## config.mk

```make
export PLATFORM = ihp-sg13g2
export DESIGN_NAME = fp_divider
export DESIGN_NICKNAME = d
export VERILOG_FILES = /design/src/rtl/fp_divider.sv
export SDC_FILE = /design/constraint.sdc
export NUM_CORES = 1
export LEC_CHECK = 0
export ABC_AREA = 1
export BUFFER_PORTS_ARGS = -buffer_cell sg13g2_buf_2
export CORE_MARGIN = 25
export CORE_UTILIZATION = 31
export DETAILED_ROUTE_END_ITERATION = 10
export PLACE_DENSITY_LB_ADDON = 0.3
export SYNTH_ARGS = -nofsm -noshare
export SYNTH_HDL_FRONTEND = slang
export SYNTH_SLANG_ARGS = --single-unit
export TNS_END_PERCENT = 20
```

## constraint.sdc

```tcl
create_clock -name clk -period 3.75 [get_ports clk]
set_clock_uncertainty 0.05 [all_clocks]
set_input_delay 0.1875 -clock clk [delete_from_list [all_inputs] [get_ports clk]]
set_output_delay 0.1875 -clock clk [all_outputs]
set_load 0.005 [all_outputs]
```

## src/rtl/fp_divider.sv

```systemverilog
// fp_divider: multi-cycle single-precision divider, restoring radix-2, one quotient bit per cycle.
// Shares the run/stall handshake with the FP multiplier; z is valid when run=1 and stall=0.
module fp_divider (
    input  logic        clk,
    input  logic        rst,
    input  logic        run,
    input  logic [31:0] x,
    input  logic [31:0] y,
    output logic        stall,
    output logic [31:0] z
);
    logic [4:0]        r_s;
    logic [24:0]       r_r;
    logic [25:0]       r_q;
    logic [23:0]       w_ym;
    logic              w_d;
    logic [24:0]       w_rd;
    logic [25:0]       w_m;
    logic              w_c;
    logic [22:0]       w_frac;
    logic signed [9:0] w_e;
    logic              w_sign;

    assign w_ym = {1'b1, y[22:0]};
    assign w_d  = r_r >= {1'b0, w_ym};
    assign w_rd = w_d ? r_r - {1'b0, w_ym} : r_r;

    always_ff @(posedge clk or posedge rst) begin
        if (rst) begin
            r_s <= 5'd0;
            r_r <= 25'd0;
            r_q <= 26'd0;
        end else if (!run) begin
            r_s <= 5'd0;
        end else if (r_s == 5'd0) begin
            r_r <= {2'b01, x[22:0]};
            r_q <= 26'd0;
            r_s <= 5'd1;
        end else if (r_s != 5'd27) begin
            r_r <= {w_rd[23:0], 1'b0};
            r_q <= {r_q[24:0], w_d};
            r_s <= r_s + 5'd1;
        end
    end

    assign stall = run & (r_s != 5'd27);

    // Q[25] is the integer bit; the +1 at the LSB rounds half-up.
    assign w_m    = r_q[25] ? {1'b0, r_q[25:1]} + 26'd1 : {1'b0, r_q[24:0]} + 26'd1;
    assign w_c    = w_m[25];
    assign w_frac = w_c ? 23'd0 : w_m[23:1];
    assign w_sign = x[31] ^ y[31];
    assign w_e    = {2'b00, x[30:23]} - {2'b00, y[30:23]} + 10'sd126
                  + {9'd0, r_q[25]} + {9'd0, w_c};

    always_comb begin
        z = {w_sign, w_e[7:0], w_frac};
        z = (w_e >= 10'sd255)      ? {w_sign, 8'hFF, 23'd0} : z;
        z = (w_e <= 10'sd0)        ? 32'd0                  : z;
        z = (y[30:23] == 8'd0)     ? {w_sign, 8'hFF, 23'd0} : z;
        z = (x[30:23] == 8'd0)     ? 32'd0                  : z;
    end
endmodule

```

==> qor.csv, run 1 <==
stage,metric,value,unit
worst_setup_path,Worst R2R Path Depth,29,
clock_network,clock insertion delay at the later pin of the skew report,0.18,ns
timing,final hold vios,0,
pwr,Comb power frac,39.0,%
routing,Metal3 WL post-DR,8910,um
worst_setup_path,Worst Path Required,3.51,ns
worst_setup_path,critical-path maximum fanout,8,
clock_network,hold_buf cts,0,
pwr,worst vdd ir,8090,uV
yosys,Mapped Area,9310,um2
worst_hold_path,hold depth,3,
floorplanning,Core Area,29400,um2
layout,layout cell share with drive strength beyond 1,16.4,%
place,port bufs,99,
timing,max-slew violation count,0,
layout,Area Overhead vs Synth,13.0,%
yosys,most instantiated cells after synthesis,"nand2_1, inv_1, o21ai_1",
timing,Period minus WS final,3.47,ns
pwr,Static Leak,1200,nW
worst_setup_path,r2r startpoint,r_r[1],
clock_network,CTS tree,done,
routing,DR iter-0 viols,150,
worst_setup_path,CP endpoint kind,output pin,
yosys,"Seq/Total Area, Yosys",29.5,%
yosys,Yosys top cell area share,29.5,%
pwr,Int Pwr,1.49,mW
clock_network,TritonCTS buffer count,9,
layout,net total in the final layout,1028,
clock_network,clock sinks,56,
yosys,Synth area leader,dfrbpq_1,
routing,Routed Wire Length,19700,um
yosys,Most used DFF post-synth,dfrbpq_1,
routing,DR WL Metal4,181,um
clock_network,Root Buffer,buf_8,
worst_setup_path,startpoint types,flop,
timing,slew at the pin with the worst max-slew slack,0.324,ns
pwr,Clock power frac,14.4,%
routing,via count,5173,
status,status,"finished, final reports clean",
clock_network,Clock transition at path regs,0.03,ns
worst_hold_path,hold path start,x[0],
routing,top routing layer used,Metal4,
place,Placed Cells,942,
yosys,Yosys reg bits,56,
worst_setup_path,Critical Path Source,r_q[25],
routing,Metal2 WL,10600,um
floorplanning,Placement Rows,45,
timing,Tcrit/Tclk final,92.4,%
worst_setup_path,CP arrival,3.23,ns
yosys,yosys synthesis warning count,1,
timing,pins over their fanout limit,0,
worst_setup_path,critical path type,reg2out,
floorplanning,Die Height,223,um
floorplanning,I/O pin cnt,100,
pwr,net switching power,0.716,mW
routing,ANT nets after route,0,
pwr,Flop pwr share,46.6,%
yosys,syn_nets,894,
layout,Finished Layout Cells,959,
pwr,Switching Share,32.4,%
global_routing,GR Overflow Total,0,
floorplanning,Tapcells,0,
global_routing,initial antenna violation count,0,
worst_setup_path,Worst path slowest cell,dfrbpq_2,
yosys,Synth area leaders,"dfrbpq_1, nand2_1, o21ai_1",
routing,routed wire length per instance,20.5,um
place,dpl ws,0.261,ns
place,Detailed Place HPWL,16500,um
floorplanning,full die area,49900,um2
global_routing,number of global-route vias before repair,5227,
floorplanning,Die Wd,223,um
job,Max-Cap Viols,0,
yosys,syn avg cell area,11.3,um2
routing,Vias per Instance,5.39,
clock_network,CTS Buffer Depth,2,
global_routing,pin count of the biggest net entering global routing,9,
timing,setup ws final,0.284,ns
clock_network,H-tree level count,3,
routing,Post-route DRC,0,
floorplanning,Initial Util,31.7,%
yosys,post-synth cell types,29,
yosys,Mapped Cells,827,
routing,drt pass-1 iters,4,
global_routing,first-pass GRT wire length,31400,um
yosys,top-count cell post-synth,nand2_1,
place,placer congestion estimate,0.516,
worst_setup_path,max incr delay on CP,0.20,ns
layout,n_diodes,0,
timing,worst rel slew slack,87.1,%
pwr,PD cells,210,nW/um2
timing,highest clock rate,289,MHz
layout,fill count,2051,
worst_hold_path,Hold WC Path Type,in2reg,
global_routing,GR Util All Layers,5.21,%
timing,final setup vio count,0,
logic make-up after synthesis:
group	synth area share, %
AO/OA/AOI/OAI	16.5
XOR/XNOR	7.02
buffers and inverters	10.9
flip-flops	29.5
AND/OR/NAND/NOR	36.1
stage by stage:
step	utilization [%]	power, mW	hold WS, ns	area [um2]	setup TNS, ns
final	35.8	2.21	0.134	10500	0
after global routing	35.8	2.37	0.118	10500	-0.0299
after CTS	35.5	2.22	0.120	10400	0
after detailed placement	34.8	1.89	0.227	10200	0
after global placement	34.8	1.89	0.227	10200	0
after floorplan	-	1.70	0.218	9310	0
flip-flops by register name (all words and copies together) (netlist names):
| signal | count |
|---|---|
| r_s | 5 |
| r_r | 25 |
| r_q | 26 |
power by group through the flow:
stage	sequential [mW]	clock (mW)	combinational (mW)
after floorplan	1.02	0	0.675
after global placement	1.04	0	0.851
after detailed placement	1.04	0	0.857
after CTS	1.03	0.327	0.859
after global routing	1.04	0.351	0.978
final	1.03	0.318	0.861
final timing paths:
kind | endpoint | slack, ns
max | z[19] | 0.28
min | r_r[0] | 0.13
max reg2reg | r_r[4] | 0.65
min reg2reg | r_q[1] | 0.23
max in group asynchronous | r_q[0] | 2.66
min in group asynchronous | r_r[19] | 0.34
critical path, delay by kind of cell (launching register included):
| kind | cells | cell delay, ns |
|---|---|---|
| compound gates | 1 | 0.15 |
| buf+inv | 5 | 0.48 |
| flops | 1 | 0.20 |
| simple gates | 26 | 2.22 |
metal layers:
layer   global-route usage (%)  vias up
Metal5                       0        -
Metal4                       0        0
Metal3                    8.59       36
Metal2                    12.6     2211
Metal1                       -     2926
cell usage in the layout (no fill, tap or decap), drive strengths merged:
cell | Yosys | routed
nor2 | 89 | 89
xnor2 | 29 | 29
and3 | 3 | 3
buf | 31 | 163
nand2 | 189 | 189
nand3 | 57 | 57
a22oi | 6 | 6
dfrbpq | 56 | 56
a21o | 1 | 1
xor2 | 16 | 16
nor3 | 8 | 8
a21oi | 63 | 63
a221oi | 1 | 1
nor4 | 7 | 7
and2 | 3 | 3
nand2b | 14 | 14
nand4 | 3 | 3
nor2b | 31 | 31
o21ai | 96 | 96
inv | 124 | 124
repair_timing:
item                                    in CTS  in global routing
setup buffers                                0                  8
resized for setup                            0                  8
endpoints found under the setup margin       0                 22
area by class of cell:
type / count / area (um2) / share of cell area, %
Multi-Input combinational cell: 616 / 5550 / 52.8
Sequential cell: 56 / 2750 / 26.1
Timing Repair Buffer: 154 / 1330 / 12.6
Inverter: 124 / 682 / 6.49
Clock buffer: 9 / 212 / 2.02
Power figures use the tool's default switching activity.
==> run 2, diff against run 1 <==
--- a/config.mk
+++ b/config.mk
@@ -5,7 +5,7 @@
 export SDC_FILE = /design/constraint.sdc
 export NUM_CORES = 1
 export LEC_CHECK = 0
-export ABC_AREA = 1
+export ABC_AREA = 0
 export BUFFER_PORTS_ARGS = -buffer_cell sg13g2_buf_2
 export CORE_MARGIN = 25
 export CORE_UTILIZATION = 31
==> qor.csv, run 2 <==
stage,metric,value,unit,change
worst_setup_path,worst r2r dst,r_r[4],,unchanged
timing,final setup vio count,0,,unchanged
routing,ANT nets after route,0,,unchanged
yosys,Yosys top cell area share,24.5,%,was 29.5%
timing,worst hold slack,0.132,ns,was 0.134 ns
worst_hold_path,Hold WC Path Type,in2reg,,unchanged
yosys,Synth area leader,dfrbpq_1,,unchanged
worst_setup_path,critical-path maximum fanout,8,,unchanged
routing,routed wire length per instance,24.9,um,was 20.5 um
worst_setup_path,Worst R2R Path Depth,14,,was 29
clock_network,Post-CTS Setup Repair Bufs,0,,unchanged
pwr,worst vdd ir,3680,uV,was 8090 uV
layout,net total in the final layout,1046,,"was 1,028"
layout,Largest regs,"r_q: 26 flops, r_r: 25 flops, r_s: 5 flops",,unchanged
place,port bufs,99,,unchanged
yosys,post-synthesis xor/xnor area fraction,8.67,%,was 7.02%
routing,via count,6135,,"was 5,173"
routing,Routed Wire Length,24300,um,"was 19,700 um"
clock_network,CTS tree,done,,unchanged
timing,pins over their fanout limit,0,,unchanged
worst_setup_path,Critical Path Source,r_q[25],,unchanged
yosys,top-count cell post-synth,o21ai_1,,was nand2_1
timing,max-slew violation count,0,,unchanged
yosys,yosys synthesis warning count,1,,unchanged
timing,final hold vios,0,,unchanged
clock_network,hold_buf cts,0,,unchanged
floorplanning,Die Wd,240,um,was 223 um
place,placer congestion estimate,0.544,,was 0.516
worst_setup_path,CP arrival,3.12,ns,was 3.23 ns
worst_hold_path,hold path start,run,,was x[0]
floorplanning,Placement Rows,49,,was 45
yosys,post-synth cell types,37,,was 29
yosys,Mapped Area,11200,um2,was 9310 um2
floorplanning,Tapcells,0,,unchanged
worst_setup_path,startpoint types,flop,,unchanged
yosys,syn_nets,952,,was 894
clock_network,Root Buffer,buf_8,,unchanged
status,status,"finished, final reports clean",,unchanged
yosys,Mapped Cells,885,,was 827
yosys,syn avg cell area,12.7,um2,was 11.3 um2
floorplanning,Initial Util,31.9,%,was 31.7%
layout,max FFs per register,26,,unchanged
timing,worst rel slew slack,69.1,%,was 87.1%
yosys,most instantiated cells after synthesis,"o21ai_1, a21oi_1, nand2_1",,"was nand2_1, inv_1, o21ai_1"
pwr,Static Leak,1490,nW,was 1200 nW
yosys,Yosys reg bits,56,,unchanged
layout,Finished Layout Cells,977,,was 959
timing,Period minus WS final,3.36,ns,was 3.47 ns
worst_setup_path,CP endpoint kind,output pin,,unchanged
layout,layout cell share with drive strength beyond 1,14.8,%,was 16.4%
yosys,Synth area leaders,"dfrbpq_1, o21ai_1, xnor2_1",,"was dfrbpq_1, nand2_1, o21ai_1"
global_routing,GR Overflow Total,0,,unchanged
yosys,Most used DFF post-synth,dfrbpq_1,,unchanged
clock_network,clock sinks,56,,unchanged
worst_setup_path,Worst Path Required,3.51,ns,about the same
pwr,total power,2.37,mW,was 2.21 mW
worst_setup_path,r2r startpoint,r_r[0],,was r_r[1]
global_routing,first-pass GRT wire length,38600,um,"was 31,400 um"
layout,Largest Register,r_q,,unchanged
routing,DR iter-0 viols,399,,was 150
timing,RSZ-0062 raised after global routing,no,,
clock_network,Clock transition at path regs,0.03,ns,about the same
routing,drt pass-1 iters,4,,unchanged
global_routing,GR Util All Layers,5.54,%,was 5.21%
yosys,post-synthesis compound-gate area fraction,19.7,%,was 16.5%
floorplanning,full die area,57700,um2,"was 49,900 um2"
timing,setup ws final,0.393,ns,was 0.284 ns
worst_hold_path,hold depth,2,,was 3
timing,slew at the pin with the worst max-slew slack,0.775,ns,was 0.324 ns
timing,Fin Setup TNS,0,ns,unchanged
yosys,"Seq/Total Area, Yosys",24.5,%,was 29.5%
clock_network,clock insertion delay at the later pin of the skew report,0.18,ns,about the same
global_routing,number of global-route vias before repair,6213,,"was 5,227"
floorplanning,Core Area,35100,um2,"was 29,400 um2"
layout,"commonest non-fill, non-tap cell in the layout",buf_2,,was nand2_1
place,Placed Cells,967,,was 942
job,Max-Cap Viols,0,,unchanged
clock_network,# resized after CTS,0,,unchanged
layout,Area Overhead vs Synth,6.21,%,was 13.0%
yosys,main combinational cell family by area after synthesis,simple AND/OR/NAND/NOR gates,,unchanged
routing,DR WL Metal4,339,um,was 181 um
global_routing,initial antenna violation count,0,,unchanged
layout,"commonest non-fill, non-tap cells in the layout","buf_2, o21ai_1, a21oi_1",,"was nand2_1, inv_1, buf_2"
worst_setup_path,critical path type,reg2out,,unchanged
place,Detailed Place HPWL,19900,um,"was 16,500 um"
layout,n_diodes,0,,unchanged
routing,Post-route DRC,0,,unchanged
worst_hold_path,worst hold endpoint,r_s[4],,was r_r[0]
clock_network,TritonCTS buffer count,9,,unchanged
clock_network,CTS Buffer Depth,2,,unchanged
routing,Metal3 WL post-DR,11100,um,was 8910 um
worst_setup_path,R2R setup slack,0.85,ns,was 0.65 ns
yosys,Simple-Gate Fraction of Synth Area,33.9,%,was 36.1%
pwr,PD cells,199,nW/um2,was 210 nW/um2
global_routing,pin count of the biggest net entering global routing,9,,unchanged
routing,Metal2 WL,12900,um,"was 10,600 um"
timing,Tcrit/Tclk final,89.5,%,was 92.4%
routing,Vias per Instance,6.28,,was 5.39
place,dpl ws,0.539,ns,was 0.261 ns
clock_network,H-tree level count,3,,unchanged
floorplanning,I/O pin cnt,100,,unchanged
floorplanning,Die Height,240,um,was 223 um
timing,highest clock rate,298,MHz,was 289 MHz
yosys,post-synthesis mux area share,2.12,%,was 0%
==> run 2: cell types whose count changed after synthesis, sizes merged, moves of 10 or more <==
cell and change:
a21o +18, a221oi +21, and2 +16, and3 +25, buf +51, inv -60
mux2 +13, nand2 -122, nand2b +21, nor2 -25, nor2b -10, nor3 +16
nor4 +24, xnor2 +24
==> run 2: worst max path at each step <==
stage	endpoint	cells after the start	slack, ns
finish	z[4]	16	0.39
global route	z[4]	16	0.08
CTS	z[4]	16	0.31
detailed placement	z[4]	16	0.54
global placement	z[8]	16	0.66
floorplan	z[0]	18	1.35
==> run 2: cells by family (layout without fill, tap and decap cells) <==
group	count (synthesis)	count (layout)
AOI/OAI and AO/OA	219	219
xor gates and xnor gates	67	67
buffers and inverters	146	238
DFF	56	56
muxes	13	13
and+or+nand+nor	384	384
==> run 2: power breakdown <==
part	switching [mW]	total (mW)	internal, mW
Sequential	0.114	1.10	0.988
Combinational	0.518	0.941	0.423
Clock	0.145	0.323	0.177
==> run 2: final cells by class <==
cell class                      instances  area, um2
Timing Repair Buffer                  165       1390
Inverter                               64        348
Clock buffer                            9        212
Multi-Input combinational cell        683       7220
Sequential cell                        56       2740
Fill cell                            2394      23200
==> run 2: stage by stage <==
stage	instance area [um2]	utilization, %
floorplan	11200	-
detailed placement	11700	33.3
global placement	11700	33.3
CTS	11900	33.9
finish	11900	33.9
global route	11900	33.9
==> run 2: layer usage <==
layer | share of wire (%) | GRT usage, % | vias to the layer above
Metal1 | - | - | 3276
Metal2 | 53 | 13.3 | 2761
Metal3 | 46 | 9.28 | 95
Metal4 | 1.4 | 0 | 3
Metal5 | 0.058 | 0 | -
==> run 2: worst max-delay path: stages, from the launching register on <==
cell and delay, ns:
dfrbpq_1 0.20, buf_1 0.18, mux2_1 0.17, and4_1 0.27
nand4_1 0.32, o21ai_1 0.26, a21oi_2 0.15, nor2b_2 0.12
nand3b_1 0.05, a21o_1 0.10, a22oi_1 0.13, a221oi_1 0.20
o21ai_1 0.23, buf_4 0.17, buf_2 0.14, nor4_2 0.15
buf_2 0.11
==> run 3, diff against run 2 <==
==> constraint.sdc (replaced) <==
create_clock -name clk -period 3.95 [get_ports clk]
set_clock_uncertainty 0.05 [all_clocks]
set_input_delay 0.1975 -clock clk [delete_from_list [all_inputs] [get_ports clk]]
set_output_delay 0.1975 -clock clk [all_outputs]
set_load 0.005 [all_outputs]
==> qor.csv, run 3 (synthesis gave the netlist of run 2 again) <==
stage,metric,value,unit,change
floorplanning,Core Area,35100,um2,unchanged
clock_network,CTS tree,done,,unchanged
clock_network,Root Buffer,buf_8,,unchanged
place,placer congestion estimate,0.546,,was 0.544
worst_setup_path,CP endpoint kind,output pin,,unchanged
pwr,worst vdd ir,5820,uV,was 3680 uV
worst_hold_path,Hold WC Path Type,in2reg,,unchanged
global_routing,GR Overflow Total,0,,unchanged
worst_setup_path,Worst Path Required,3.70,ns,was 3.51 ns
status,status,"finished, final reports clean",,unchanged
timing,RSZ-0062 raised after global routing,no,,unchanged
routing,ANT nets after route,0,,unchanged
timing,max-slew violation count,0,,unchanged
timing,final setup vio count,0,,unchanged
routing,drt pass-1 iters,4,,unchanged
layout,net total in the final layout,1045,,"was 1,046"
routing,Vias per Instance,6.18,,was 6.28
timing,pins over their fanout limit,0,,unchanged
floorplanning,Initial Util,31.9,%,unchanged
place,port bufs,99,,unchanged
timing,Tcrit/Tclk final,91.5,%,
routing,Post-route DRC,0,,unchanged
routing,DR iter-0 viols,365,,was 399
floorplanning,Die Height,240,um,unchanged
layout,Largest regs,"r_q: 26 flops, r_r: 25 flops, r_s: 5 flops",,unchanged
worst_setup_path,crit path buf inv count,3,,was 4
timing,final hold vios,0,,unchanged
clock_network,clock sinks,56,,unchanged
layout,Finished Cell Area,11900,um2,about the same
global_routing,first-pass GRT wire length,38600,um,about the same
floorplanning,Placement Rows,49,,unchanged
pwr,Static Leak,1490,nW,about the same
layout,"commonest non-fill, non-tap cell in the layout",buf_2,,unchanged
place,placed cell area,11700,um2,about the same
worst_setup_path,startpoint types,flop,,unchanged
global_routing,number of global-route vias before repair,6088,,"was 6,213"
routing,via count,6029,,"was 6,135"
clock_network,hold_buf cts,0,,unchanged
pwr,PD cells,189,nW/um2,was 199 nW/um2
clock_network,TritonCTS buffer count,9,,unchanged
layout,Largest Register,r_q,,unchanged
timing,setup ws final,0.335,ns,was 0.393 ns
timing,Period minus WS final,3.62,ns,
global_routing,pin count of the biggest net entering global routing,9,,unchanged
timing,worst rel slew slack,71.6,%,was 69.1%
clock_network,CTS Buffer Depth,2,,unchanged
layout,"commonest non-fill, non-tap cells in the layout","buf_2, o21ai_1, a21oi_1",,unchanged
routing,routed wire length per instance,24.9,um,about the same
pwr,total power,2.25,mW,was 2.37 mW
layout,Finished Layout Cells,976,,was 977
worst_setup_path,critical-path maximum fanout,8,,unchanged
timing,slew at the pin with the worst max-slew slack,0.711,ns,was 0.775 ns
clock_network,# resized after CTS,0,,unchanged
floorplanning,Tapcells,0,,unchanged
timing,Fin Setup TNS,0,ns,unchanged
layout,max FFs per register,26,,unchanged
layout,Area Overhead vs Synth,6.08,%,was 6.21%
timing,highest clock rate,277,MHz,
floorplanning,Die Wd,240,um,unchanged
clock_network,H-tree level count,3,,unchanged
clock_network,Clock transition at path regs,0.03,ns,about the same
routing,Routed Wire Length,24300,um,about the same
place,dpl ws,0.582,ns,was 0.539 ns
clock_network,clock insertion delay at the later pin of the skew report,0.18,ns,about the same
layout,n_diodes,0,,unchanged
worst_setup_path,crit-path leading delay family,compound AO/OA/AOI/OAI gates,,unchanged
floorplanning,I/O pin cnt,100,,unchanged
floorplanning,full die area,57700,um2,unchanged
worst_setup_path,CP Cell Sequence,buf_1 -> mux2_1 -> and4_1 -> nand4_1 -> o21ai_1 -> a21oi_2 -> nor2b_2 -> nand3b_1 -> a21o_1 -> a22oi_1 -> a221oi_1 -> o21ai_1 -> buf_1 -> nor4_2 -> buf_2,,was buf_1 -> mux2_1 -> and4_1 -> nand4_1 -> o21ai_1 -> a21oi_2 -> nor2b_2 -> nand3b_1 -> a21o_1 -> a22oi_1 -> a221oi_1 -> o21ai_1 -> buf_4 -> buf_2 -> nor4_2 -> buf_2
layout,fin util,33.9,%,about the same
timing,worst hold slack,0.150,ns,was 0.132 ns
worst_setup_path,CP arrival,3.37,ns,was 3.12 ns
clock_network,Post-CTS Setup Repair Bufs,0,,unchanged
layout,layout cell share with drive strength beyond 1,14.8,%,about the same
global_routing,initial antenna violation count,0,,unchanged
job,Max-Cap Viols,0,,unchanged
worst_setup_path,Worst path slowest cell,nand4_1,,unchanged
global_routing,GR Util All Layers,5.57,%,was 5.54%
place,Placed Cells,967,,unchanged
worst_setup_path,max incr delay on CP,0.32,ns,about the same
worst_setup_path,critical path type,reg2out,,unchanged
place,Detailed Place HPWL,19900,um,about the same
-- run 3: cell count changes in the layout (fill, tap and decap cells not counted) --
| cell | before | now |
|---|---|---|
| buf_4 | 1 | 0 |
-- run 3: cell type report --
class                   count  area [um2]
flip-flops and latches     56        2740
inverters                  64         348
fillers                  2403       23200
clock buffers               9         212
repair buffers            164        1370
multi-input cells         683        7220
-- run 3: where the power goes --
group / switching, mW / internal [mW]
logic: 0.491 / 0.401
clock network: 0.142 / 0.168
registers: 0.108 / 0.937
total: 0.741 / 1.51
-- run 3: final timing paths --
| kind | start | end | slack [ns] | cells past startpoint |
|---|---|---|---|---|
| setup reg to reg | r_r[0] | r_r[6] | 1.08 | 14 |
| hold / removal | run | r_s[4] | 0.15 | 2 |
| hold reg to reg | r_q[5] | r_q[6] | 0.28 | 2 |
| max in group asynchronous | rst | r_s[0] | 2.74 | 5 |
| setup / recovery | r_q[25] | z[4] | 0.33 | 15 |
| min in group asynchronous | rst | r_r[21] | 0.36 | 2 |
-- run 3: metal layers --
layer | GRT usage, % | wire length, um | vias to the layer above
Metal1 | - | - | 3263
Metal2 | 13.5 | 13200 | 2728
Metal3 | 9.21 | 11000 | 38
Metal4 | 0 | 138 | 0
Metal5 | 0 | 0 | -
